This design was run with modified .lib files in place of the original ASAP7 PDK's. Gate delays, capacitances and power were changed (see the excerpt below), so these are not the results of the original ASAP7. The PDK's .lef, .gds and wire RC files are unchanged.

$ cat src/rtl/traffic_pkg.sv
// Shared constants and types for the intersection timing blocks.
package traffic_pkg;

  localparam int NUM_SLOTS = 3;
  localparam int DATA_W    = 4;

  // Interval register addresses on the time-parameter write port.
  localparam logic [1:0] BASE_ADD = 2'd0;
  localparam logic [1:0] EXT_ADD  = 2'd1;
  localparam logic [1:0] YEL_ADD  = 2'd2;
  localparam logic [1:0] ILL_SEL  = 2'd3;

  // Values substituted when a programming request carries 0 seconds.
  localparam logic [DATA_W-1:0] BASE_DEF = 4'd6;
  localparam logic [DATA_W-1:0] EXTD_DEF = 4'd3;
  localparam logic [DATA_W-1:0] YELL_DEF = 4'd2;

  typedef enum logic [1:0] {IDLE, HOLD, WRITE, RESTART} seq_state_e;

  // One synchronized programming request.
  typedef struct packed {
    logic              req;
    logic [1:0]        sel;
    logic [DATA_W-1:0] data;
  } prog_cmd_t;

  // A zero interval is never useful; fall back to the slot default.
  function automatic logic [DATA_W-1:0] subst_default(input logic [DATA_W-1:0] d,
                                                      input logic [DATA_W-1:0] dflt);
    return (d == '0) ? dflt : d;
  endfunction

endpackage

$ cat src/rtl/prog_sequencer_if.sv
// Request / write-port / FSM-control bundle of the programming sequencer.
interface prog_sequencer_if;
  import traffic_pkg::*;

  logic              tick;
  logic              prog_req;
  logic [1:0]        prog_sel;
  logic [DATA_W-1:0] prog_data;
  logic              safe_point;
  logic              cfg_we;
  logic [1:0]        cfg_addr;
  logic [DATA_W-1:0] cfg_wdata;
  logic              fsm_hold;
  logic              fsm_restart;
  logic              prog_busy;
  logic              prog_err;

  modport master (
    output tick, prog_req, prog_sel, prog_data, safe_point,
    input  cfg_we, cfg_addr, cfg_wdata, fsm_hold, fsm_restart, prog_busy, prog_err
  );

  modport slave (
    input  tick, prog_req, prog_sel, prog_data, safe_point,
    output cfg_we, cfg_addr, cfg_wdata, fsm_hold, fsm_restart, prog_busy, prog_err
  );

endinterface

$ cat src/rtl/prog_shadow_regs.sv
// Three pending-interval slots with capture-over-clear priority and a
// lowest-valid-index search starting at a caller-supplied index.
module prog_shadow_regs
  import traffic_pkg::*;
#(
  parameter logic [DATA_W-1:0] BASE_DEFAULT = BASE_DEF,
  parameter logic [DATA_W-1:0] EXTD_DEFAULT = EXTD_DEF,
  parameter logic [DATA_W-1:0] YELL_DEFAULT = YELL_DEF
) (
  input  logic                 clk,
  input  logic                 rst_n,
  input  prog_cmd_t            cmd,
  input  logic                 clr_en,
  input  logic [1:0]           clr_idx,
  input  logic [1:0]           start,
  output logic [NUM_SLOTS-1:0] vld,
  output logic                 hit,
  output logic [1:0]           idx,
  output logic [DATA_W-1:0]    rdata,
  output logic                 more
);

  logic [NUM_SLOTS-1:0][DATA_W-1:0] data_q;
  logic [NUM_SLOTS-1:0][DATA_W-1:0] dflt;
  logic [NUM_SLOTS-1:0]             vld_q;

  // Per-slot default table indexed by write address.
  always_comb begin
    dflt           = '0;
    dflt[BASE_ADD] = BASE_DEFAULT;
    dflt[EXT_ADD]  = EXTD_DEFAULT;
    dflt[YEL_ADD]  = YELL_DEFAULT;
  end

  // Capture wins over a same-cycle clear so a fresh value is never lost.
  always_ff @(posedge clk or negedge rst_n) begin
    if (!rst_n) begin
      vld_q  <= '0;
      data_q <= '0;
    end else begin
      for (int i = 0; i < NUM_SLOTS; i++) begin
        if (cmd.req && cmd.sel == 2'(i)) begin
          vld_q[i]  <= 1'b1;
          data_q[i] <= subst_default(cmd.data, dflt[i]);
        end else if (clr_en && clr_idx == 2'(i)) begin
          vld_q[i]  <= 1'b0;
        end
      end
    end
  end

  // Lowest valid slot at or above start (descending scan keeps the lowest).
  always_comb begin
    hit = 1'b0;
    idx = '0;
    for (int i = NUM_SLOTS-1; i >= 0; i--) begin
      if (vld_q[i] && 2'(i) >= start) begin
        hit = 1'b1;
        idx = 2'(i);
      end
    end
  end

  // Any valid slot above the selected one still to go in this pass.
  always_comb begin
    more = 1'b0;
    for (int i = 0; i < NUM_SLOTS; i++) begin
      if (vld_q[i] && 2'(i) > idx) more = 1'b1;
    end
  end

  assign rdata = data_q[idx];
  assign vld   = vld_q;

endmodule

$ cat src/rtl/prog_sequencer.sv
// Buffers interval reprogramming requests, parks the light FSM at a safe
// boundary (or forces after a timeout), drains the slots to the
// time-parameter registers and restarts the FSM cycle.
module prog_sequencer
  import traffic_pkg::*;
#(
  parameter int                MAX_WAIT_TICKS = 10,
  parameter logic [DATA_W-1:0] BASE_DEFAULT   = BASE_DEF,
  parameter logic [DATA_W-1:0] EXTD_DEFAULT   = EXTD_DEF,
  parameter logic [DATA_W-1:0] YELL_DEFAULT   = YELL_DEF
) (
  input  logic             clk,
  input  logic             Reset_n,
  prog_sequencer_if.slave  bus
);

  localparam int               CNT_W   = $clog2(MAX_WAIT_TICKS + 1);
  localparam logic [CNT_W-1:0] CNT_MAX = CNT_W'(MAX_WAIT_TICKS);

  seq_state_e           state_q, state_d;
  logic [CNT_W-1:0]     cnt_q;
  logic [1:0]           wr_ptr_q;
  logic                 err_q;
  logic                 timeout;
  prog_cmd_t            cmd;
  logic                 legal_req, illegal_req;
  logic [NUM_SLOTS-1:0] vld;
  logic                 hit, more, write_en;
  logic [1:0]           idx;
  logic [DATA_W-1:0]    rdata;

  assign cmd         = '{req: bus.prog_req, sel: bus.prog_sel, data: bus.prog_data};
  assign legal_req   = bus.prog_req && (bus.prog_sel != ILL_SEL);
  assign illegal_req = bus.prog_req && (bus.prog_sel == ILL_SEL);
  assign write_en    = (state_q == WRITE) && hit;

  prog_shadow_regs #(
    .BASE_DEFAULT (BASE_DEFAULT),
    .EXTD_DEFAULT (EXTD_DEFAULT),
    .YELL_DEFAULT (YELL_DEFAULT)
  ) u_shadow (
    .clk     (clk),
    .rst_n   (Reset_n),
    .cmd     (cmd),
    .clr_en  (write_en),
    .clr_idx (idx),
    .start   (wr_ptr_q),
    .vld     (vld),
    .hit     (hit),
    .idx     (idx),
    .rdata   (rdata),
    .more    (more)
  );

  // State register.
  always_ff @(posedge clk or negedge Reset_n) begin
    if (!Reset_n) state_q <= IDLE;
    else          state_q <= state_d;
  end

  // Next state; a request arriving while idle counts immediately so HOLD
  // starts the cycle after the strobe.
  always_comb begin
    state_d = state_q;
    timeout = 1'b0;
    case (state_q)
      IDLE:    if (|vld || legal_req) state_d = HOLD;
      HOLD: begin
        if (bus.safe_point) begin
          state_d = WRITE;
        end else if (cnt_q == CNT_MAX) begin
          timeout = 1'b1;
          state_d = WRITE;
        end
      end
      WRITE:   if (!hit || !more) state_d = RESTART;
      RESTART: state_d = (|vld || legal_req) ? HOLD : IDLE;
      default: state_d = IDLE;
    endcase
  end

  // Tick counter: zero outside HOLD, so it is clear on every HOLD entry.
  always_ff @(posedge clk or negedge Reset_n) begin
    if (!Reset_n)                        cnt_q <= '0;
    else if (state_q != HOLD)            cnt_q <= '0;
    else if (bus.tick && cnt_q != CNT_MAX) cnt_q <= cnt_q + 1'b1;
  end

  // Pass pointer: slots below it were already written in this WRITE pass.
  always_ff @(posedge clk or negedge Reset_n) begin
    if (!Reset_n)             wr_ptr_q <= '0;
    else if (state_q != WRITE) wr_ptr_q <= '0;
    else if (write_en)         wr_ptr_q <= idx + 2'd1;
  end

  // Illegal-target error pulse, aligned with slot-valid timing.
  always_ff @(posedge clk or negedge Reset_n) begin
    if (!Reset_n) err_q <= 1'b0;
    else          err_q <= illegal_req;
  end

  assign bus.cfg_we      = write_en;
  assign bus.cfg_addr    = write_en ? idx : 2'd0;
  assign bus.cfg_wdata   = write_en ? rdata : '0;
  assign bus.fsm_hold    = (state_q != IDLE);
  assign bus.fsm_restart = (state_q == RESTART);
  assign bus.prog_busy   = (state_q != IDLE) || (|vld);
  assign bus.prog_err    = err_q || timeout;

endmodule

$ cat src/flat_wrapper.sv
// flat-port wrapper written by rule: the top's interface ports become plain ports
module prog_sequencer_flat import traffic_pkg::*;
#(
  parameter int                MAX_WAIT_TICKS = 10,
  parameter logic [DATA_W-1:0] BASE_DEFAULT   = BASE_DEF,
  parameter logic [DATA_W-1:0] EXTD_DEFAULT   = EXTD_DEF,
  parameter logic [DATA_W-1:0] YELL_DEFAULT   = YELL_DEF
)
  (clk, Reset_n, bus_tick, bus_prog_req, bus_prog_sel, bus_prog_data, bus_safe_point, bus_cfg_we, bus_cfg_addr, bus_cfg_wdata, bus_fsm_hold, bus_fsm_restart, bus_prog_busy, bus_prog_err);
  prog_sequencer_if bus_i ();
  input  logic clk;
  input  logic Reset_n;
  input wire logic [$bits(bus_i.tick)-1:0] bus_tick;
  input wire logic [$bits(bus_i.prog_req)-1:0] bus_prog_req;
  input wire logic [$bits(bus_i.prog_sel)-1:0] bus_prog_sel;
  input wire logic [$bits(bus_i.prog_data)-1:0] bus_prog_data;
  input wire logic [$bits(bus_i.safe_point)-1:0] bus_safe_point;
  output wire logic [$bits(bus_i.cfg_we)-1:0] bus_cfg_we;
  output wire logic [$bits(bus_i.cfg_addr)-1:0] bus_cfg_addr;
  output wire logic [$bits(bus_i.cfg_wdata)-1:0] bus_cfg_wdata;
  output wire logic [$bits(bus_i.fsm_hold)-1:0] bus_fsm_hold;
  output wire logic [$bits(bus_i.fsm_restart)-1:0] bus_fsm_restart;
  output wire logic [$bits(bus_i.prog_busy)-1:0] bus_prog_busy;
  output wire logic [$bits(bus_i.prog_err)-1:0] bus_prog_err;
  assign bus_i.tick = bus_tick;
  assign bus_i.prog_req = bus_prog_req;
  assign bus_i.prog_sel = bus_prog_sel;
  assign bus_i.prog_data = bus_prog_data;
  assign bus_i.safe_point = bus_safe_point;
  assign bus_cfg_we = bus_i.cfg_we;
  assign bus_cfg_addr = bus_i.cfg_addr;
  assign bus_cfg_wdata = bus_i.cfg_wdata;
  assign bus_fsm_hold = bus_i.fsm_hold;
  assign bus_fsm_restart = bus_i.fsm_restart;
  assign bus_prog_busy = bus_i.prog_busy;
  assign bus_prog_err = bus_i.prog_err;
  prog_sequencer #(.MAX_WAIT_TICKS(MAX_WAIT_TICKS), .BASE_DEFAULT(BASE_DEFAULT), .EXTD_DEFAULT(EXTD_DEFAULT), .YELL_DEFAULT(YELL_DEFAULT)) u_core (.clk(clk), .Reset_n(Reset_n), .bus(bus_i));
endmodule
$ cat config.mk
export PLATFORM = asap7
export DESIGN_NAME = prog_sequencer_flat
export DESIGN_NICKNAME = d
export VERILOG_FILES = /design/src/rtl/traffic_pkg.sv /design/src/rtl/prog_sequencer_if.sv /design/src/rtl/prog_shadow_regs.sv /design/src/rtl/prog_sequencer.sv /design/src/flat_wrapper.sv
export SDC_FILE = /design/constraint.sdc
export NUM_CORES = 1
export LEC_CHECK = 0
export BC_NLDM_LIB_FILES = /design/modified/asap7sc7p5t_AO_RVT_FF_nldm_211120.lib /design/modified/asap7sc7p5t_INVBUF_RVT_FF_nldm_220122.lib /design/modified/asap7sc7p5t_OA_RVT_FF_nldm_211120.lib /design/modified/asap7sc7p5t_SIMPLE_RVT_FF_nldm_211120.lib /design/modified/asap7sc7p5t_SEQ_RVT_FF_nldm_220123.lib
export BUFFER_PORTS_ARGS = -buffer_cell BUFx2_ASAP7_75t_R
export CORE_MARGIN = 1
export CORE_UTILIZATION = 42
export CORNER = BC
export CTS_CLUSTER_DIAMETER = 30
export DETAILED_ROUTE_END_ITERATION = 10
export GPL_TIMING_DRIVEN = 0
export PLACE_DENSITY_LB_ADDON = 0.08
export SLEW_MARGIN = 15
export SYNTH_ARGS = -nofsm -noshare
export SYNTH_HDL_FRONTEND = slang
export SYNTH_SLANG_ARGS = --single-unit
export TNS_END_PERCENT = 5
$ cat constraint.sdc
# times in ps, capacitances in fF
create_clock -name clk -period 316 [get_ports clk]
set_input_delay 15.8 -clock clk [delete_from_list [all_inputs] [get_ports clk]]
set_output_delay 15.8 -clock clk [all_outputs]
set_load 2 [all_outputs]
$ cat asap7_excerpts/config.mk
# From asap7/config.mk (excerpt)
# A value set with ?= is a default, which the design's own settings replace.
export DONT_USE_CELLS          = *x1p*_ASAP7* *xp*_ASAP7*
export DONT_USE_CELLS          += SDF* ICG*
export IO_PLACER_H             ?= M4
export IO_PLACER_V             ?= M5
export MIN_ROUTING_LAYER       ?= M2
export MIN_CLK_ROUTING_LAYER   ?= M4
export MAX_ROUTING_LAYER       ?= M7
$ cat asap7_excerpts/tech.lef
# From asap7/lef/asap7_tech_1x_201209.lef (excerpt)
LAYER M2
  TYPE ROUTING ;
  DIRECTION HORIZONTAL ;
  WIDTH 0.018 ;
  PITCH 0.045 0.036 ;
END M2
LAYER M3
  TYPE ROUTING ;
  DIRECTION VERTICAL ;
  PITCH 0.036 ;
  WIDTH 0.018 ;
END M3
LAYER M4
  TYPE ROUTING ;
  DIRECTION HORIZONTAL ;
  PITCH 0.048 ;
  WIDTH 0.024 ;
END M4
LAYER M5
  TYPE ROUTING ;
  DIRECTION VERTICAL ;
  PITCH 0.048 ;
  WIDTH 0.024 ;
END M5
LAYER M6
  TYPE ROUTING ;
  DIRECTION HORIZONTAL ;
  PITCH 0.064 ;
  WIDTH 0.032 ;
END M6
LAYER M7
  TYPE ROUTING ;
  DIRECTION VERTICAL ;
  PITCH 0.064 ;
  WIDTH 0.032 ;
  TYPE ROUTING ;
  DIRECTION VERTICAL ;
END M7
# From asap7/lef/asap7sc7p5t_28_R_1x_220121a.lef (excerpt)
SITE asap7sc7p5t
  CLASS CORE ;
  SIZE 0.054 BY 0.270 ;
END asap7sc7p5t
$ cat asap7_excerpts/setRC.tcl
# From asap7/setRC.tcl (excerpt)
# kohm/um and fF/um, for estimates until the routed wires are extracted.
set_layer_rc -layer M2 -resistance 4.62311E-02 -capacitance 1.84542E-01
set_layer_rc -layer M3 -resistance 3.63251E-02 -capacitance 1.53955E-01
set_layer_rc -layer M4 -resistance 2.03083E-02 -capacitance 1.89434E-01
set_layer_rc -layer M5 -resistance 1.93005E-02 -capacitance 1.71593E-01
set_layer_rc -layer M6 -resistance 1.18619E-02 -capacitance 1.76146E-01
set_layer_rc -layer M7 -resistance 1.25311E-02 -capacitance 1.47030E-01
set_wire_rc -signal -resistance 3.23151E-02 -capacitance 1.73323E-01
set_wire_rc -clock -resistance 5.13971E-02 -capacitance 1.44549E-01
$ cat asap7_excerpts/modified/cells.lib
/* Modified .lib (not the original ASAP7 values) */
/* Excerpt of the modified library that the flow read. Cells: for some kinds of gate, the type with
   the most instances after synthesis of run 1. It also covers part of the worst setup path after
   synthesis of run 1. Some of that path's arcs have their delay table, with only the index points
   near the path's slews and loads. Further tables are examples, with their first few index points
   only. All files have the units and conditions of the first. Other cells, attributes and tables
   are omitted. */
/* /design/modified/asap7sc7p5t_AO_RVT_FF_nldm_211120.lib (modified) */
library (asap7sc7p5t_AO_RVT_FF_nldm_211120) {
  delay_model : table_lookup;
  capacitive_load_unit (1,ff);
  leakage_power_unit : "1pW";
  time_unit : "1ps";
  voltage_unit : "1V";
  nom_voltage : 0.77;
  lu_table_template (delay_template_7x7_x1) {
    variable_1 : input_net_transition;
    variable_2 : total_output_net_capacitance;
  }
  cell (AO21x1_ASAP7_75t_R) {
    area : 0.08748;
    leakage_power () {
      value : 81.1949;
    }
    pin (Y) {
      direction : output;
      function : "(A1 * A2) + (B)";
      timing () {
        related_pin : "A1";
        timing_sense : positive_unate;
        timing_type : combinational;
        cell_rise (delay_template_7x7_x1) {
          index_1 ("5, 10, 20");
          index_2 ("0.72, 1.44, 2.88");
          values ( \
            "11.3211, 13.4096, 17.1504", \
            "12.1272, 14.2191, 17.9549", \
            "13.4618, 15.592, 19.3676" \
          );
        }
      }
    }
    pin (A1) {
      direction : input;
      capacitance : 0.508407;
      rise_capacitance : 0.508407;
      fall_capacitance : 0.50151;
    }
    pin (A2) {
      direction : input;
      capacitance : 0.520022;
      rise_capacitance : 0.520022;
      fall_capacitance : 0.519881;
    }
    pin (B) {
      direction : input;
      capacitance : 0.52026;
      rise_capacitance : 0.513991;
      fall_capacitance : 0.52026;
    }
  }
}
/* /design/modified/asap7sc7p5t_INVBUF_RVT_FF_nldm_220122.lib (modified) */
library (asap7sc7p5t_INVBUF_RVT_FF_nldm_211120) {
  lu_table_template (delay_template_7x7_x1) {
    variable_1 : input_net_transition;
    variable_2 : total_output_net_capacitance;
  }
  power_lut_template (power_template_7x7_x1) {
    variable_1 : input_transition_time;
    variable_2 : total_output_net_capacitance;
  }
  cell (BUFx3_ASAP7_75t_R) {
    area : 0.08748;
    leakage_power () {
      value : 136.988;
    }
    pin (Y) {
      direction : output;
      function : "A";
      timing () {
        related_pin : "A";
        timing_sense : positive_unate;
        timing_type : combinational;
        cell_rise (delay_template_7x7_x1) {
          index_1 ("5, 10, 20");
          index_2 ("1.44, 2.88, 5.76");
          values ( \
            "11.9471, 13.6688, 16.6536", \
            "13.5216, 15.2209, 18.1943", \
            "16.3003, 18.0199, 21.0062" \
          );
        }
      }
    }
    pin (A) {
      direction : input;
      capacitance : 0.492394;
      rise_capacitance : 0.49229;
      fall_capacitance : 0.492394;
    }
  }
  cell (INVx1_ASAP7_75t_R) {
    area : 0.04374;
    leakage_power () {
      value : 35.8778;
    }
    pin (Y) {
      direction : output;
      function : "!A";
      timing () {
        related_pin : "A";
        timing_sense : negative_unate;
        timing_type : combinational;
        cell_fall (delay_template_7x7_x1) {
          index_1 ("10, 20");
          index_2 ("0.72, 1.44, 2.88");
          values ( \
            "4.37372, 5.87317, 8.41358", \
            "5.50664, 7.51855, 10.6256" \
          );
        }
      }
      internal_power () {
        related_pin : "A";
        rise_power (power_template_7x7_x1) {
          index_1 ("5, 10, 20");
          index_2 ("0.72, 1.44, 2.88");
          values ( \
            "0.198265, 0.204194, 0.20906", \
            "0.190895, 0.194464, 0.198076", \
            "0.193469, 0.194864, 0.196027" \
          );
        }
      }
    }
    pin (A) {
      direction : input;
      capacitance : 0.478601;
      rise_capacitance : 0.478575;
      fall_capacitance : 0.478601;
    }
  }
}
/* /design/modified/asap7sc7p5t_OA_RVT_FF_nldm_211120.lib (modified) */
library (asap7sc7p5t_OA_RVT_FF_nldm_211120) {
  lu_table_template (delay_template_7x7_x1) {
    variable_1 : input_net_transition;
    variable_2 : total_output_net_capacitance;
  }
  power_lut_template (power_template_7x7_x1) {
    variable_1 : input_transition_time;
    variable_2 : total_output_net_capacitance;
  }
  cell (OA21x2_ASAP7_75t_R) {
    area : 0.10206;
    leakage_power () {
      value : 213.107;
    }
    pin (Y) {
      direction : output;
      function : "(A1 * B) + (A2 * B)";
      timing () {
        related_pin : "A1";
        timing_sense : positive_unate;
        timing_type : combinational;
        cell_rise (delay_template_7x7_x1) {
          index_1 ("5, 10, 20");
          index_2 ("1.44, 2.88, 5.76");
          values ( \
            "11.5195, 13.3833, 16.5759", \
            "12.5959, 14.4601, 17.6502", \
            "14.6596, 16.5046, 19.6882" \
          );
        }
      }
      internal_power () {
        related_pin : "B";
        when : "(!A1 * A2)";
        rise_power (power_template_7x7_x1) {
          index_1 ("5, 10, 20");
          index_2 ("1.44, 2.88, 5.76");
          values ( \
            "0.210045, 0.219765, 0.230597", \
            "0.204337, 0.213413, 0.22482", \
            "0.199737, 0.206231, 0.210231" \
          );
        }
      }
    }
    pin (A1) {
      direction : input;
      capacitance : 0.488502;
      rise_capacitance : 0.481995;
      fall_capacitance : 0.488502;
    }
    pin (A2) {
      direction : input;
      capacitance : 0.512307;
      rise_capacitance : 0.512307;
      fall_capacitance : 0.512253;
    }
    pin (B) {
      direction : input;
      capacitance : 0.502694;
      rise_capacitance : 0.502694;
      fall_capacitance : 0.497109;
    }
  }
}
/* /design/modified/asap7sc7p5t_SIMPLE_RVT_FF_nldm_211120.lib (modified) */
library (asap7sc7p5t_SIMPLE_RVT_FF_nldm_250407) {
  lu_table_template (delay_template_7x7) {
    variable_1 : input_net_transition;
    variable_2 : total_output_net_capacitance;
  }
  cell (AND3x1_ASAP7_75t_R) {
    area : 0.08748;
    cell_leakage_power : 106.396;
    leakage_power () {
      value : 106.396;
    }
    pin (Y) {
      direction : output;
      function : "(A * B * C)";
      timing () {
        related_pin : "A";
        timing_sense : positive_unate;
        timing_type : combinational;
        cell_rise (delay_template_7x7) {
          index_1 ("5, 10");
          index_2 ("0.72, 1.44");
          values ( \
            "12.6672, 14.7259", \
            "13.677, 15.7243" \
          );
        }
      }
    }
    pin (A) {
      direction : input;
      capacitance : 0.685988;
      rise_capacitance : 0.685043;
      fall_capacitance : 0.685988;
    }
    pin (B) {
      direction : input;
      capacitance : 0.643069;
      rise_capacitance : 0.643069;
      fall_capacitance : 0.63134;
    }
    pin (C) {
      direction : input;
      capacitance : 0.677688;
      rise_capacitance : 0.677688;
      fall_capacitance : 0.665152;
    }
  }
  cell (NAND2x1_ASAP7_75t_R) {
    area : 0.08748;
    cell_leakage_power : 117.567;
    leakage_power () {
      value : 117.567;
    }
    pin (Y) {
      direction : output;
      function : "(!A) + (!B)";
      timing () {
        related_pin : "B";
        timing_sense : negative_unate;
        timing_type : combinational;
        cell_rise (delay_template_7x7) {
          index_1 ("10, 20");
          index_2 ("1.44, 2.88");
          values ( \
            "12.5938, 17.6406", \
            "16.3068, 21.9263" \
          );
        }
      }
    }
    pin (A) {
      direction : input;
      capacitance : 1.01424;
      rise_capacitance : 1.01424;
      fall_capacitance : 0.982591;
    }
    pin (B) {
      direction : input;
      capacitance : 1.01572;
      rise_capacitance : 1.0142;
      fall_capacitance : 1.01572;
    }
  }
  cell (NOR2x1_ASAP7_75t_R) {
    area : 0.08748;
    cell_leakage_power : 50.9189;
    leakage_power () {
      value : 50.9189;
    }
    pin (Y) {
      direction : output;
      function : "(!A * !B)";
      timing () {
        related_pin : "A";
        timing_sense : negative_unate;
        timing_type : combinational;
        cell_rise (delay_template_7x7) {
          index_1 ("5, 10");
          index_2 ("0.72, 1.44, 2.88");
          values ( \
            "5.14832, 6.5817, 9.3852", \
            "6.07307, 7.5522, 10.3697" \
          );
        }
      }
    }
    pin (A) {
      direction : input;
      capacitance : 1.06765;
      rise_capacitance : 1.0317;
      fall_capacitance : 1.06765;
    }
    pin (B) {
      direction : input;
      capacitance : 1.08211;
      rise_capacitance : 1.08211;
      fall_capacitance : 1.08019;
    }
  }
  cell (OR4x1_ASAP7_75t_R) {
    area : 0.10206;
    cell_leakage_power : 109.264;
    leakage_power () {
      value : 109.264;
    }
    pin (Y) {
      direction : output;
      function : "(A) + (B) + (C) + (D)";
      timing () {
        related_pin : "D";
        timing_sense : positive_unate;
        timing_type : combinational;
        cell_fall (delay_template_7x7) {
          index_1 ("5, 10, 20");
          index_2 ("0.72, 1.44, 2.88");
          values ( \
            "22.9297, 25.5196, 29.7559", \
            "23.6452, 26.2332, 30.465", \
            "25.0007, 27.5959, 31.8275" \
          );
        }
      }
    }
    pin (A) {
      direction : input;
      capacitance : 0.597806;
      rise_capacitance : 0.597806;
      fall_capacitance : 0.596396;
    }
    pin (B) {
      direction : input;
      capacitance : 0.558417;
      rise_capacitance : 0.547951;
      fall_capacitance : 0.558417;
    }
    pin (C) {
      direction : input;
      capacitance : 0.557224;
      rise_capacitance : 0.545696;
      fall_capacitance : 0.557224;
    }
    pin (D) {
      direction : input;
      capacitance : 0.573703;
      rise_capacitance : 0.56117;
      fall_capacitance : 0.573703;
    }
  }
  cell (TIEHIx1_ASAP7_75t_R) {
    area : 0.04374;
    cell_leakage_power : 1.72104;
    leakage_power () {
      value : 1.72104;
    }
    pin (H) {
      direction : output;
      function : "1";
    }
  }
  cell (XNOR2x2_ASAP7_75t_R) {
    area : 0.16038;
    cell_leakage_power : 192.956;
    leakage_power () {
      value : 192.956;
    }
    pin (Y) {
      direction : output;
      function : "(A * B) + (!A * !B)";
      timing () {
        related_pin : "A";
        timing_sense : non_unate;
        timing_type : combinational;
        cell_rise (delay_template_7x7) {
          index_1 ("5, 10");
          index_2 ("1.44, 2.88, 5.76");
          values ( \
            "26.1265, 28.9834, 34.1126", \
            "27.5823, 30.446, 35.5701" \
          );
        }
      }
    }
    pin (A) {
      direction : input;
      capacitance : 1.09306;
      rise_capacitance : 1.08659;
      fall_capacitance : 1.09306;
    }
    pin (B) {
      direction : input;
      capacitance : 1.02448;
      rise_capacitance : 1.02448;
      fall_capacitance : 0.927399;
    }
  }
}
/* /design/modified/asap7sc7p5t_SEQ_RVT_FF_nldm_220123.lib (modified) */
library (asap7sc7p5t_SEQ_RVT_FF_nldm_220123) {
  lu_table_template (delay_template_7x7) {
    variable_1 : input_net_transition;
    variable_2 : total_output_net_capacitance;
  }
  power_lut_template (passive_power_template_7x1) {
    variable_1 : input_transition_time;
  }
  cell (DFFASRHQNx1_ASAP7_75t_R) {
    area : 0.37908;
    leakage_power () {
      value : 219.272;
    }
    pin (QN) {
      direction : output;
      function : "IQN";
      timing () {
        related_pin : "CLK";
        timing_sense : non_unate;
        timing_type : rising_edge;
        cell_rise (delay_template_7x7) {
          index_1 ("5, 10");
          index_2 ("0.72, 1.44, 2.88");
          values ( \
            "25.1219, 27.5235, 31.4877", \
            "26.1521, 28.5607, 32.5267" \
          );
        }
      }
    }
    pin (CLK) {
      direction : input;
      capacitance : 0.472963;
      rise_capacitance : 0.472963;
      fall_capacitance : 0.472781;
      internal_power () {
        when : "(!D * !RESETN * !SETN * !QN)";
        rise_power (passive_power_template_7x1) {
          index_1 ("5, 10");
          values ( \
            "0.36795, 0.362626" \
          );
        }
      }
    }
    pin (D) {
      direction : input;
      capacitance : 0.586023;
      rise_capacitance : 0.586023;
      fall_capacitance : 0.58328;
    }
    pin (RESETN) {
      direction : input;
      capacitance : 0.754734;
      rise_capacitance : 0.754734;
      fall_capacitance : 0.752285;
    }
    pin (SETN) {
      direction : input;
      capacitance : 1.09459;
      rise_capacitance : 1.09238;
      fall_capacitance : 1.09459;
    }
    ff (IQN,IQNN) {
      clear : "!SETN";
      clocked_on : "CLK";
      next_state : "!D";
      preset : "!RESETN";
    }
  }
}
# results with the modified .lib
== Word level (Yosys, flattened, before mapping) ==
Index checks and enable logic that the tools add are counted.

* Output and inout bits: 11
* Register bits after elaboration: 24
* Input bits: 11

* $add $sub $neg: 2
* Mux-type cells: 34
* $lt $le $gt $ge: 6
* Equal/unequal tests: 16
* Reductions and logical operators: 33

{| class="wikitable"
|+ Operator list
! cell !! number
|-
| 2-to-1 mux 4 bit || 7
|-
| 2-to-1 mux 2 bit || 10
|-
| logical AND 1 bit || 15
|-
| 2-to-1 mux 1 bit || 15
|-
| nonzero test 2 bit || 6
|-
| equality test 2 bit (second input constant) || 5
|-
| binary-select mux 4 bit (select 2 bit) || 1
|-
| case mux 2 bit (4 select lines) || 1
|-
| equality test 2 x 1 -> 1 bit (second input constant) || 3
|-
| logical NOT 2 bit || 3
|-
| != test 2 bit (second input constant) || 3
|-
| adder 4 x 1 -> 4 bit (second input constant) || 1
|-
| equality test 4 bit (second input constant) || 1
|-
| >= comparator 1 x 2 -> 1 bit (first input constant) || 2
|-
| logical NOT 4 bit || 1
|-
| logical OR 1 bit || 4
|-
| != test 2 x 1 -> 1 bit (second input constant) || 2
|-
| != test 4 bit (second input constant) || 1
|-
| less-than comparator 2 x 3 -> 1 bit (second input constant) || 1
|-
| != test 3 x 2 -> 1 bit (second input constant) || 1
|-
| AND reduction 3 bit || 1
|-
| OR reduction 3 bit || 1
|-
| adder 2 x 1 -> 2 bit (second input constant) || 1
|-
| >= comparator 2 bit (first input constant) || 1
|-
| 3 further kinds || 4
|}

== Longest topological paths before layout ==
Gate-level depths: netlist of run 1.

* Depth in word-level cells: 13
* Mapped depth: 6
* Gate-level depth less buffers: 4

== By module ==
Synthesis of run 1 repeated with hierarchy kept, for this count alone.

* Cells, all modules: 178
* Area, all modules: 23.824 um^2

{| class="wikitable"
|+ By module, submodules not included
! module !! instances !! area an instance (um^2) !! sequential area each (um^2) !! cells each
|-
| prog_shadow_regs || 1 || 14.653 || 5.686 || 109
|-
| prog_sequencer || 1 || 9.171 || 3.412 || 69
|}

== Least setup slack after synthesis of run 1 ==
No wires, ideal clock.

* Path kind: reg2out
* From: reg u_core.cnt_q[2]
* To: out bus_prog_err
* Path slack: 197.7 ps
* Path buffers: 0
* Stages on the path, launching flop included: 5
* Data arrival time: 102.5 ps
* Path through: DFFASRHQNx1 INVx1 OR4x1 OR4x1 NAND2x1

* Cells in the longest elaborated chain, start to end: 5

{| class="wikitable"
|+ RTL lines
! item !! line !! text
|-
| start, declared || prog_sequencer.sv:21 || <nowiki>logic [CNT_W-1:0] cnt_q;</nowiki>
|-
| start signal, assigned || prog_sequencer.sv:86 || <nowiki>else if (bus.tick && cnt_q != CNT_MAX) cnt_q <= cnt_q + 1'b1;</nowiki>
|-
| equality test 4 bit || prog_sequencer.sv:71 || <nowiki>end else if (cnt_q == CNT_MAX) begin</nowiki>
|-
| 2-to-1 mux 1 bit || prog_sequencer.sv:71 ||
|-
| 2-to-1 mux 1 bit || prog_sequencer.sv:69 || <nowiki>if (bus.safe_point) begin</nowiki>
|-
| 2-to-1 mux 1 bit || prog_sequencer.sv:66 || <nowiki>case (state_q)</nowiki>
|-
| logical OR 1 bit || prog_sequencer.sv:108 || <nowiki>assign bus.prog_err = err_q || timeout;</nowiki>
|-
| end, declared || flat_wrapper.sv:24 || <nowiki>output wire logic [$bits(bus_i.prog_err)-1:0] bus_prog_err;</nowiki>
|}

Every way passes these cells.

== Final worst setup path of run 1 ==
* From: reg u_core.state_q[1]
* To: out bus_cfg_addr[1]

* Cells in the longest elaborated chain, start to end: 3

{| class="wikitable"
|+ RTL lines
! item !! line !! text
|-
| start, declared || prog_sequencer.sv:20 || <nowiki>seq_state_e state_q, state_d;</nowiki>
|-
| start signal, assigned || prog_sequencer.sv:58 || <nowiki>else state_q <= state_d;</nowiki>
|-
| equality test 2 bit || prog_sequencer.sv:35 || <nowiki>assign write_en = (state_q == WRITE) && hit;</nowiki>
|-
| logical AND 1 bit || prog_sequencer.sv:35 ||
|-
| 2-to-1 mux 2 bit || prog_sequencer.sv:103 || <nowiki>assign bus.cfg_addr = write_en ? idx : 2'd0;</nowiki>
|-
| end, declared || flat_wrapper.sv:19 || <nowiki>output wire logic [$bits(bus_i.cfg_addr)-1:0] bus_cfg_addr;</nowiki>
|}

Every way passes these cells.

== Cells and area after synthesis of run 1, for the excerpt's cell types ==
{| class="wikitable"
|+ Cells by type
! cell type !! number !! total area (um^2)
|-
| INVx1 || 29 || 1.268
|-
| DFFASRHQNx1 || 24 || 9.098
|-
| OA21x2 || 16 || 1.633
|-
| AND3x1 || 11 || 0.962
|-
| AO21x1 || 9 || 0.787
|-
| NAND2x1 || 7 || 0.612
|-
| NOR2x1 || 7 || 0.612
|-
| BUFx3 || 6 || 0.525
|-
| OR4x1 || 5 || 0.510
|-
| XNOR2x2 || 1 || 0.160
|-
| TIEHIx1 || 1 || 0.044
|-
| other types (16) || 50 || 5.453
|-
| all cells || 166 || 21.666
|}

== Cell delays on the worst setup path before layout of run 1 ==
No wires, ideal clock.

* Path kind: reg2out
* Launch clock arrival: 0.0 ps

{| class="wikitable"
|+ Arcs
! cell type !! arc !! edges !! input slew (ps) !! fanout !! load capacitance (fF) !! arc delay (ps)
|-
| DFFASRHQNx1 || CLK->QN || rise->rise || 0.0 || 4 || 2.67 || 29.9
|-
| INVx1 || A->Y || rise->fall || 17.7 || 2 || 1.67 || 7.6
|-
| OR4x1 || D->Y || fall->fall || 9.3 || 2 || 1.24 || 25.4
|-
| OR4x1 || D->Y || fall->fall || 11.4 || 1 || 1.02 || 24.9
|-
| NAND2x1 || B->Y || fall->rise || 10.3 || 1 || 2.00 || 14.7
|}

* Data arrival time: 102.5 ps
* Data required time: 300.2 ps
* Path slack: 197.7 ps

# results with the modified .lib
==> results by group, run 1 <==
Status
  – Status: completed

Job
  – Max-Cap Viols: 0

Power
  – Net Sw Frac: 35.3%
  – P_int: 0.303 mW
  – VDD IR max: 2.32 mV
  – Sequential Power Share: 34.3%
  – Clock share of power: 9.5%
  – Leakage: 18.1 nW
  – PwrDens: 17900 nW/um^2
  – Switch Pwr: 0.165 mW
  – Logic pwr share: 56.2%

Floorplan
  – DIE AREA: 84.3 um^2
  – Core Rows: 26
  – Initial Util: 43.3%
  – Die X: 9.18 um
  – Core area: 50.0 um^2
  – Die H: 9.18 um
  – I/O pin total: 22

Clock tree
  – Clock Latency Late Sink: 36 ps
  – Clock sinks: 24
  – CTS tree: done
  – CTS Buffer Depth: 2
  – Worst-path clk slew: 29 ps
  – CTS H-Tree Depth: 1
  – Root Buffer: BUFx2
  – Cts hold-fix bufs: 5
  – Post CTS Setup Buffer Count: 0
  – Post_cts resized: 0
  – Num CTS Buffers: 3

Layout
  – Most frequent cells in the layout: BUFx2, INVx1, DFFASRHQNx1, TIEHIx1, OA21x2
  – Storage element area: 9.10 um^2
  – Post-route insts no fill: 268
  – Fillers: 301
  – Multi-input logic area: 9.71 um^2
  – Total Nets Final: 229
  – Commonest non-fill, non-tap cell in the layout: BUFx2
  – Share of layout cells above drive strength 1: 36.1%
  – Area grow syn2layout: 20.7%
  – # diodes: 0
  – Post-route cell area: 26.2 um^2
  – Final Core Density: 52.3%

Yosys
  – Synth unique cells: 27
  – Mean post-synth cell area: 0.131 um^2
  – Synthesized area: 21.7 um^2
  – Synth Warn #: 1
  – Seq/Total Area, Yosys: 42.0%
  – FF+latch count, synth: 24
  – Mapped Cells: 166

Critical path
  – Reg2Reg Setup Slack: 191 ps
  – R2r endpoint: u_core.state_q[0]
  – CP startpoint: u_core.state_q[1]
  – Worst-path maximum fanout: 10
  – Type of the worst setup path: reg -> out
  – Cell count of the worst reg-to-reg path: 6
  – Worst setup EP type: primary output
  – Crit path capture: bus_cfg_addr[1]
  – Crit-path max cell delay: 30 ps
  – Start of the worst register-to-register path: u_core.wr_ptr_q[0]
  – Slowest stage cell, crit path: DFFASRHQNx1
  – Crit path DAT: 159 ps
  – CP required: 300 ps
  – CP cell instances: BUFx6f > INVx1 > AND2x2 > OA211x2 > BUFx3 > BUFx2
  – CP Launch Type: flop

Routing
  – DRC: 0
  – Via/cell ratio: 5.91
  – Vias: 1585
  – M4 WL: 22 um
  – Max layer used: M5
  – Routed WL: 387 um
  – M2 wire length: 171 um
  – Wire length on M3: 185 um
  – Iteration-0 DRC Markers: 19
  – Routed Antenna Nets: 0
  – Drt pass-1 iters: 3
  – Wirelength per Cell: 1.44 um

Global route
  – Largest net degree at the start of global routing: 25
  – GRT overflow: 0
  – GRT Total Usage: 5.93%
  – Vias in the first global route: 1442
  – First-pass GRT wire length: 664 um

Timing
  – Worst slew pin tran: 77.9 ps
  – Period utilisation layout: 55.4%
  – Final setup viols: 0
  – Final Critical Period: 175 ps
  – Fin. max-slew vios: 0
  – Final Hold Fails: 0
  – Fmax: 5710 MHz
  – Hold slack: 4.57 ps
  – Setup tns final: 0 ps
  – RSZ-0062 raised after global routing: false
  – Worst rel slew slack: 75.7%
  – Clk_skew: 3.26 ps

Placement
  – DP HPWL: 304 um
  – Input/output buffers: 19
  – GPL Wtd Cong: 0.528
  – Dpl cells: 260
  – Placed cell area: 25.6 um^2

Hold path
  – Hold/Removal Path Class: in -> reg
==> through the flow <==
step	power, mW	worst slack, ps
global placement	0.424	183
CTS	0.470	142
floorplan	0.388	198
detailed placement	0.426	182
global route	0.487	134
finish	0.468	141
==> worst max-delay path: cells and delay by family, from the launching register on <==
| kind | cells | cell delay, ps |
|---|---|---|
| flops | 1 | 30 |
| compound gates | 1 | 21 |
| simple gates | 1 | 17 |
| buf+inv | 4 | 52 |
==> state kept, by name, indices dropped and copies added, names as in the netlist <==
register and cells:
u_core.cnt_q 4, u_core.err_q 1, u_core.state_q 2, u_core.u_shadow.data_q 12
u_core.u_shadow.vld 3, u_core.wr_ptr_q 2
==> cell usage after synthesis <==
cell | n | area share (%)
AND3x1 | 11 | 4.4
OA211x2 | 11 | 5.9
OA31x2 | 1 | 1.0
AND5x1 | 1 | 0.54
INVx6 | 1 | 0.54
BUFx6f | 3 | 2.0
INVx1 | 29 | 5.9
NAND2x1 | 7 | 2.8
OAI21x1 | 5 | 2.7
OR4x1 | 5 | 2.4
AND4x1 | 5 | 2.4
AND2x2 | 5 | 2.0
DFFASRHQNx1 | 24 | 42
AO32x1 | 1 | 0.54
XNOR2x2 | 1 | 0.74
OR2x2 | 1 | 0.40
BUFx4f | 1 | 0.54
BUFx3 | 6 | 2.4
BUFx2 | 4 | 1.3
TIEHIx1 | 1 | 0.20
INVx2 | 1 | 0.27
AOI22x1 | 2 | 1.3
NOR2x1 | 7 | 2.8
AOI21x1 | 3 | 1.6
OR3x1 | 5 | 2.0
OA21x2 | 16 | 7.5
AO21x1 | 9 | 3.6
==> worst min-delay path by stage <==
stage	startpoint	to	slack [ps]	depth (start not counted)
6_report	bus_prog_data[3]	u_core.u_shadow.data_q[3]	5	3
4_1_cts	bus_prog_data[3]	u_core.u_shadow.data_q[3]	5	3
3_3_place_gp	u_core.u_shadow.data_q[4]	u_core.u_shadow.data_q[4]	26	1
5_1_grt	bus_prog_data[3]	u_core.u_shadow.data_q[7]	4	3
2_1_floorplan	Reset_n	u_core.cnt_q[0]	4	0
3_5_place_dp	u_core.u_shadow.data_q[4]	u_core.u_shadow.data_q[4]	26	1
==> per-layer routing <==
layer / vias up / track usage [%]
M1: 631 / -
M2: 868 / 14.3
M3: 74 / 11.4
M4: 12 / 1.48
M5: 0 / 1.65
M6: 0 / 0
M7: - / 0
==> power groups by stage <==
stage          Combinational (mW)  Clock (mW)  Sequential, mW
6_report                    0.263      0.0446           0.161
5_1_grt                     0.277      0.0478           0.162
4_1_cts                     0.264      0.0456           0.161
3_5_place_dp                0.262           0           0.164
3_3_place_gp                0.260           0           0.164
2_1_floorplan               0.226           0           0.163
==> cell families (layout without fill, tap and decap cells) <==
kind of cell / count (synthesis) / after routing / synth area share (%)
flops: 24 / 24 / 42.0
compound gates: 48 / 48 / 24.3
simple gates: 47 / 47 / 19.8
buf+inv: 45 / 72 / 13.0
xor+xnor: 1 / 1 / 0.740
other cells: 1 / 24 / 0.202
==> area by class of cell <==
cell class | instances | area share, %
Tap cell | 52 | 5.80
Buffer | 14 | 5.24
Multi-Input combinational cell | 96 | 37.1
Tie cell | 24 | 4.01
Sequential cell | 24 | 34.8
Clock buffer | 3 | 0.836
Inverter | 31 | 5.52
Timing Repair Buffer | 24 | 6.69
Note: power is estimated with default switching activity, not from simulation.
==> run 2: changes to the inputs <==
==> constraint.sdc (replaced) <==
# times in ps, capacitances in fF
create_clock -name clk -period 160 [get_ports clk]
set_input_delay 8 -clock clk [delete_from_list [all_inputs] [get_ports clk]]
set_output_delay 8 -clock clk [all_outputs]
set_load 2 [all_outputs]
# results with the modified .lib
==> run 2 against run 1 <==
The run now ends with negative hold slack unresolved. Setup slack worse by 140 ps. Clock skew is 0.92 ps lower. Critical path type unchanged. Largest cell class unchanged. Critical path depth is 1 lower. First-iteration DRC count is 63% higher. Critical endpoint is now bus_prog_err. Highest routed layer unchanged. Global-route usage is 0.076 points higher.
==> results by group, run 2 (same netlist as run 1, synthesis figures left out) <==
Status
  – Status: finished, violations left
  – Failing checks: negative hold slack

Hold path
  – Hold/Removal Path Class: in -> async

Global route
  – First-pass GRT wire length: 668 um (+0.60%)
  – GRT Total Usage: 6.00% (+0.076 points)
  – Largest net degree at the start of global routing: 25 (unchanged)
  – Vias in the first global route: 1473 (+2.1%)
  – GRT overflow: 0 (unchanged)

Clock tree
  – Worst-path clk slew: 30 ps (about the same)
  – Clock Latency Late Sink: 35 ps (about the same)
  – CTS Buffer Depth: 2 (unchanged)
  – Num CTS Buffers: 3 (unchanged)
  – CTS tree: done
  – Root Buffer: BUFx2
  – Clock sinks: 24 (unchanged)
  – CTS H-Tree Depth: 1 (unchanged)

Layout
  – Commonest non-fill, non-tap cell in the layout: BUFx2
  – Area grow syn2layout: 28.7%
  – Fillers: 303 (+0.66%)
  – Total Nets Final: 247 (+7.9%)
  – Post-route insts no fill: 286 (+6.7%)
  – Multi-input logic area: 9.77 um^2 (+0.60%)
  – Max reg flops: 12 (unchanged)
  – Largest reg by FF count: u_core.u_shadow.data_q
  – Share of layout cells above drive strength 1: 42.3% (+6.2 points)
  – Post-route cell area: 27.9 um^2 (+6.6%)
  – # diodes: 0 (unchanged)
  – Storage element area: 9.10 um^2 (unchanged)
  – Most frequent cells in the layout: BUFx2, INVx1, DFFASRHQNx1, TIEHIx1, BUFx3

Critical path
  – CP required: 152 ps (-148 ps)
  – Crit path DAT: 149 ps (-11 ps)
  – Worst setup EP type: primary output
  – Type of the worst setup path: reg -> out
  – CP Launch Type: flop
  – Worst-path maximum fanout: 2 (-8)

Power
  – PwrDens: 35700 nW/um^2 (+99%)
  – Leakage: 20.3 nW (+12%)
  – VDD IR max: 5.82 mV (+150%)

Job
  – Max-Cap Viols: 0 (unchanged)

Timing
  – Fin. max-slew vios: 0 (unchanged)
  – Clk_skew: 2.34 ps (-0.917 ps)
  – Hold slack: -1.63 ps (-6.20 ps)
  – Final setup viols: 0 (unchanged)
  – Final Hold Fails: 3 (+3)
  – Period utilisation layout: 97.9%
  – RSZ-0062 raised after global routing: true
  – Final Critical Period: 157 ps
  – Worst slew pin tran: 80.6 ps (+2.75 ps)
  – Fmax: 6390 MHz
  – Worst rel slew slack: 74.8% (-0.86 points)

Routing
  – Drt pass-1 iters: 2 (-1)
  – Routed Antenna Nets: 0 (unchanged)
  – DRC: 0 (unchanged)
  – Vias: 1658 (+4.6%)
  – Via/cell ratio: 5.80 (-2.0%)
  – Wirelength per Cell: 1.43 um (-1.2%)
  – Routed WL: 408 um (+5.4%)
  – Iteration-0 DRC Markers: 31 (+12)

Floorplan
  – Core area: 50.0 um^2 (unchanged)
  – DIE AREA: 84.3 um^2 (unchanged)
  – Die X: 9.18 um (unchanged)
  – Die H: 9.18 um (unchanged)
  – Initial Util: 43.3% (unchanged)
  – Core Rows: 26 (unchanged)
  – I/O pin total: 22 (unchanged)

Placement
  – GPL Wtd Cong: 0.528 (unchanged)
  – Input/output buffers: 19 (unchanged)
  – DP HPWL: 304 um (unchanged)
  – Placed cell area: 25.6 um^2 (unchanged)
  – Dpl cells: 260 (unchanged)
-- run 2: changes by cell type in the layout (fill, tap and decap cells not counted), sizes merged --
cell / change
BUF: +18
-- run 2: timing repair --
action                                  CTS  global route
gates resized for setup                   4             4
endpoints found under the setup margin    6             6
setup buffers                             2            12
hold buffers                             10             2
endpoints found under the hold margin    38             3
pin swaps                                 0             4
-- run 2: worst paths after layout --
kind                       cells past startpoint  slack, ps                         to                      start
max                                            5          3               bus_prog_err            u_core.cnt_q[0]
min                                            2         -2  u_core.u_shadow.data_q[2]                    Reset_n
max reg2reg                                    4         37            u_core.cnt_q[2]            u_core.cnt_q[0]
min reg2reg                                    1         26  u_core.u_shadow.data_q[4]  u_core.u_shadow.data_q[4]
max in group asynchronous                      2        144     u_core.u_shadow.vld[0]                    Reset_n
min in group clk                               4          1  u_core.u_shadow.data_q[4]           bus_prog_data[0]
-- run 2: critical path: stages, from the launching register on --
cell and delay [ps]:
DFFASRHQNx1 33, INVx2 5, OR4x1 26, OR4x1 23, NAND2x1 12, BUFx3 15
-- run 2: report_power, final --
part / switching, mW / internal, mW / total (mW)
Combinational: 0.238 / 0.334 / 0.573
Clock: 0.0636 / 0.0256 / 0.0892
Sequential: 0.0413 / 0.292 / 0.334
-- run 2: metrics by stage --
step | power, mW | setup slack [ps] | utilization [%] | setup TNS (ps)
final | 0.995 | 3.39 | 55.7 | 0
after global routing | 1.03 | -2.00 | 55.7 | -2.65
after CTS | 0.940 | 0.297 | 53.4 | 0
after detailed placement | 0.842 | 33.9 | 51.1 | 0
after global placement | 0.837 | 34.8 | 51.1 | 0
after floorplan | 0.767 | 42.3 | - | 0
-- run 2: final cells by class --
class	count	area share, %
multi-input combinational	96	35.0
sequential	24	32.6
inverter	31	5.39
buffer	11	4.18
tap	52	5.44
clock buffer	3	0.785
timing repair buffer	45	12.8
tie	24	3.77
-- run 2: metal layers --
metal  routed length, um  global-route usage (%)  vias up
M4                    23                    1.68       11
M5                     9                    1.65        0
M2                   178                    14.1      922
M3                   197                    11.7       58
M1                     -                       -      667
M7                     0                       0        -
M6                     0                       0        0
==> run 3: changes to the inputs <==
--- a/config.mk
+++ b/config.mk
@@ -14,8 +14,11 @@
 export DETAILED_ROUTE_END_ITERATION = 10
 export GPL_TIMING_DRIVEN = 0
 export PLACE_DENSITY_LB_ADDON = 0.08
+export SKIP_LAST_GASP = 1
 export SLEW_MARGIN = 15
 export SYNTH_ARGS = -nofsm -noshare
 export SYNTH_HDL_FRONTEND = slang
+export SYNTH_HIERARCHICAL = 1
+export SYNTH_MINIMUM_KEEP_SIZE = 0
 export SYNTH_SLANG_ARGS = --single-unit
 export TNS_END_PERCENT = 5
# results with the modified .lib
==> run 3 against run 2 <==
Critical path depth is 1 higher. Utilization is 0.84 points higher. First-iteration DRC count is 77% lower. Sequential share of layout area is 3.0 points lower. Area after synthesis is 10% higher. Clock power is 30% higher. Routed wire length is 17% higher. Via count is 9.0% higher. Non-clock buffer count is 2 higher. The flow finishes with violations (negative hold slack, negative setup slack). Register-to-register slack worse by 29 ps.
==> results by group, run 3 <==
Status
  – Status: finished, violations left
  – Failing checks: negative hold slack, negative setup slack

Yosys
  – Synthesized area: 23.8 um^2 (+10%)
  – Area leader, netlist: DFFASRHQNx1
  – Mapped Cells: 178 (+7.2%)
  – Seq/Total Area, Yosys: 38.2% (-3.8 points)
  – Synth Warn #: 34 (+33)
  – FF+latch count, synth: 24 (unchanged)
  – Mean post-synth cell area: 0.134 um^2 (+2.5%)
  – Synth unique cells: 32 (+19%)
  – Most used DFF post-synth: DFFASRHQNx1
  – Synth top area cells: DFFASRHQNx1, INVx1, AO31x2
  – Most common cell in the netlist: INVx1
  – Async set-reset flop share out of synthesis: 100% (unchanged)
  – Synth cell count leaders: INVx1, DFFASRHQNx1, AO21x1
  – Synth top area share: 38.2% (-3.8 points)

Timing
  – Clk_skew: 2.76 ps (+0.413 ps)
  – Worst slew pin tran: 81.9 ps (+1.27 ps)
  – Hold slack: -1.43 ps (+0.197 ps)
  – Fin. max-slew vios: 0 (unchanged)
  – Period utilisation layout: 104% (+6.0 points)
  – Worst rel slew slack: 74.4% (-0.40 points)
  – Final setup viols: 6 (+6)
  – Final Critical Period: 166 ps (+9.68 ps)
  – Final Hold Fails: 3 (unchanged)
  – Fmax: 6010 MHz (-5.8%)
  – RSZ-0062 raised after global routing: true
  – Worst Setup Slack, final: -6.29 ps (-9.68 ps)

Floorplan
  – Die H: 9.53 um (+3.8%)
  – Initial Util: 43.9% (+0.56 points)
  – DIE AREA: 90.8 um^2 (+7.7%)
  – Die X: 9.53 um (+3.8%)
  – Core Rows: 27 (+3.8%)
  – Core area: 54.3 um^2 (+8.6%)
  – I/O pin total: 22 (unchanged)

Layout
  – Multi-input logic area: 11.5 um^2 (+18%)
  – Commonest non-fill, non-tap cell in the layout: BUFx2
  – # diodes: 0 (unchanged)
  – Storage element area: 9.10 um^2 (unchanged)
  – Total Nets Final: 262 (+6.1%)
  – Post-route insts no fill: 304 (+6.3%)
  – Area grow syn2layout: 28.9%
  – Share of layout cells above drive strength 1: 44.8% (+2.5 points)
  – Max reg flops: 12 (unchanged)
  – Fillers: 310 (+2.3%)
  – Most frequent cells in the layout: BUFx2, INVx1, DFFASRHQNx1, TIEHIx1, BUFx3
  – Largest reg by FF count: u_core/u_shadow/data_q
  – Final Core Density: 56.5% (+0.84 points)

Global route
  – First-pass GRT wire length: 785 um (+18%)
  – GRT overflow: 0 (unchanged)
  – Vias in the first global route: 1759 (+19%)
  – GRT Total Usage: 6.88% (+0.87 points)
  – Largest net degree at the start of global routing: 25 (unchanged)

Clock tree
  – Root Buffer: BUFx2
  – Worst-path clk slew: 31 ps (+2 ps)
  – CTS H-Tree Depth: 1 (unchanged)
  – Clock Latency Late Sink: 36 ps (about the same)
  – CTS tree: done
  – Clock sinks: 24 (unchanged)
  – Num CTS Buffers: 3 (unchanged)
  – CTS Buffer Depth: 2 (unchanged)

Placement
  – GPL Wtd Cong: 0.527 (-0.11%)
  – Dpl cells: 273 (+5.0%)
  – DP HPWL: 348 um (+14%)
  – Input/output buffers: 19 (unchanged)

Routing
  – M4 WL: 26 um (+13%)
  – Wire length on M3: 250 um (+27%)
  – Via/cell ratio: 5.94 (+2.5%)
  – Vias: 1807 (+9.0%)
  – DRC: 0 (unchanged)
  – Routed Antenna Nets: 0 (unchanged)
  – Drt pass-1 iters: 3 (+1)
  – Wirelength per Cell: 1.57 um (+9.8%)
  – Max layer used: M5
  – Iteration-0 DRC Markers: 7 (-77%)
  – M2 wire length: 191 um (+7.3%)
  – Routed WL: 476 um (+17%)

Power
  – PwrDens: 35100 nW/um^2 (-1.8%)
  – Leakage: 22.0 nW (+8.6%)
  – VDD IR max: 6.63 mV (+14%)

Critical path
  – Start of the worst register-to-register path: u_core/u_shadow/vld[2]
  – Worst-path maximum fanout: 5 (+3)
  – R2r endpoint: u_core/wr_ptr_q[1]
  – Crit path DAT: 158 ps (+10 ps)
  – Type of the worst setup path: reg -> out
  – Worst setup EP type: primary output
  – CP Launch Type: flop
  – Reg2Reg Setup Slack: 7 ps (-29 ps)
  – CP required: 152 ps (about the same)
  – Cell count of the worst reg-to-reg path: 8 (+4)

Hold path
  – Hold/Removal Path Class: in -> async

Job
  – Max-Cap Viols: 0 (unchanged)
[run 3: cell types whose count changed after synthesis, sizes merged, moves of 5 or more]
cell / before / now
OA211: 11 / 6
OA21: 16 / 4
AND2: 5 / 10
AND5: 1 / 6
AO31: 0 / 6
INV: 31 / 37
AO21: 9 / 14
[run 3: cell families (layout without fill, tap and decap cells)]
family	count (synthesis)	count (layout)	synth area share, %
buffers and inverters	49	99	13.3
AND/OR/NAND/NOR	58	58	23.7
XOR/XNOR	1	1	0.734
flip-flops	24	24	38.2
AO/OA/AOI/OAI	44	44	23.7
other	2	24	0.367
[run 3: stage by stage]
stage,setup slack (ps),hold WS (ps),area [um^2],power [mW],setup TNS [ps]
detailed placement,2.28,24.7,27.7,0.875,0
finish,-6.29,-1.43,30.7,1.08,-34.5
global placement,4.53,24.4,27.7,0.868,0
floorplan,13.5,-3.49,24.8,0.798,0
global route,-11.5,0.104,30.7,1.11,-69.1
CTS,-6.69,0.0648,30.6,1.07,-37.6
[run 3: area by class of cell]
| cell class | instances | area share [%] |
|---|---|---|
| Inverter | 37 | 5.84 |
| Tie cell | 24 | 3.42 |
| Sequential cell | 24 | 29.6 |
| Timing Repair Buffer | 47 | 12.9 |
| Buffer | 11 | 4.37 |
| Clock buffer | 4 | 1.19 |
| Multi-Input combinational cell | 103 | 37.5 |
| Tap cell | 54 | 5.13 |
[run 3: how the worst max path moves through the flow]
| stage | from | cells after the start | end |
|---|---|---|---|
| global route | u_core/u_shadow/vld[0] | 6 | bus_cfg_wdata[1] |
| finish | u_core/u_shadow/vld[0] | 6 | bus_cfg_wdata[1] |
| CTS | u_core/u_shadow/vld[0] | 6 | bus_cfg_wdata[1] |
| floorplan | u_core/wr_ptr_q[1] | 8 | u_core/wr_ptr_q[1] |
| detailed placement | u_core/wr_ptr_q[1] | 8 | u_core/wr_ptr_q[1] |
| global placement | u_core/wr_ptr_q[1] | 8 | u_core/wr_ptr_q[1] |
[run 3: worst max-delay path, stage by stage, from the launching register on]
cell         delay (ps)
DFFASRHQNx1          35
BUFx3                17
OR2x2                17
AO21x1               16
AO31x2               13
AND2x2               11
BUFx6f               12
[run 3: report_power, final]
part	internal (mW)	switching, mW	total, mW
Sequential	0.286	0.0430	0.329
Combinational	0.365	0.267	0.632
Clock	0.0470	0.0686	0.116
Total	0.698	0.379	1.08
[run 3: per-layer routing]
layer,up-vias,GRT usage (%)
M7,-,0
M6,0,0
M5,0,1.73
M4,13,1.70
M3,59,15.2
M2,1012,14.4
M1,723,-
[run 3: timing repair]
| action | in CTS | in global routing |
|---|---|---|
| setup buffers | 11 | 1 |
| pin swaps | 9 | 3 |
| hold buffers | 14 | 0 |
| cloned | 2 | 0 |
| gates resized for setup | 17 | 0 |
| hold endpoints to repair | 38 | 0 |
| endpoints found under the setup margin | 7 | 7 |
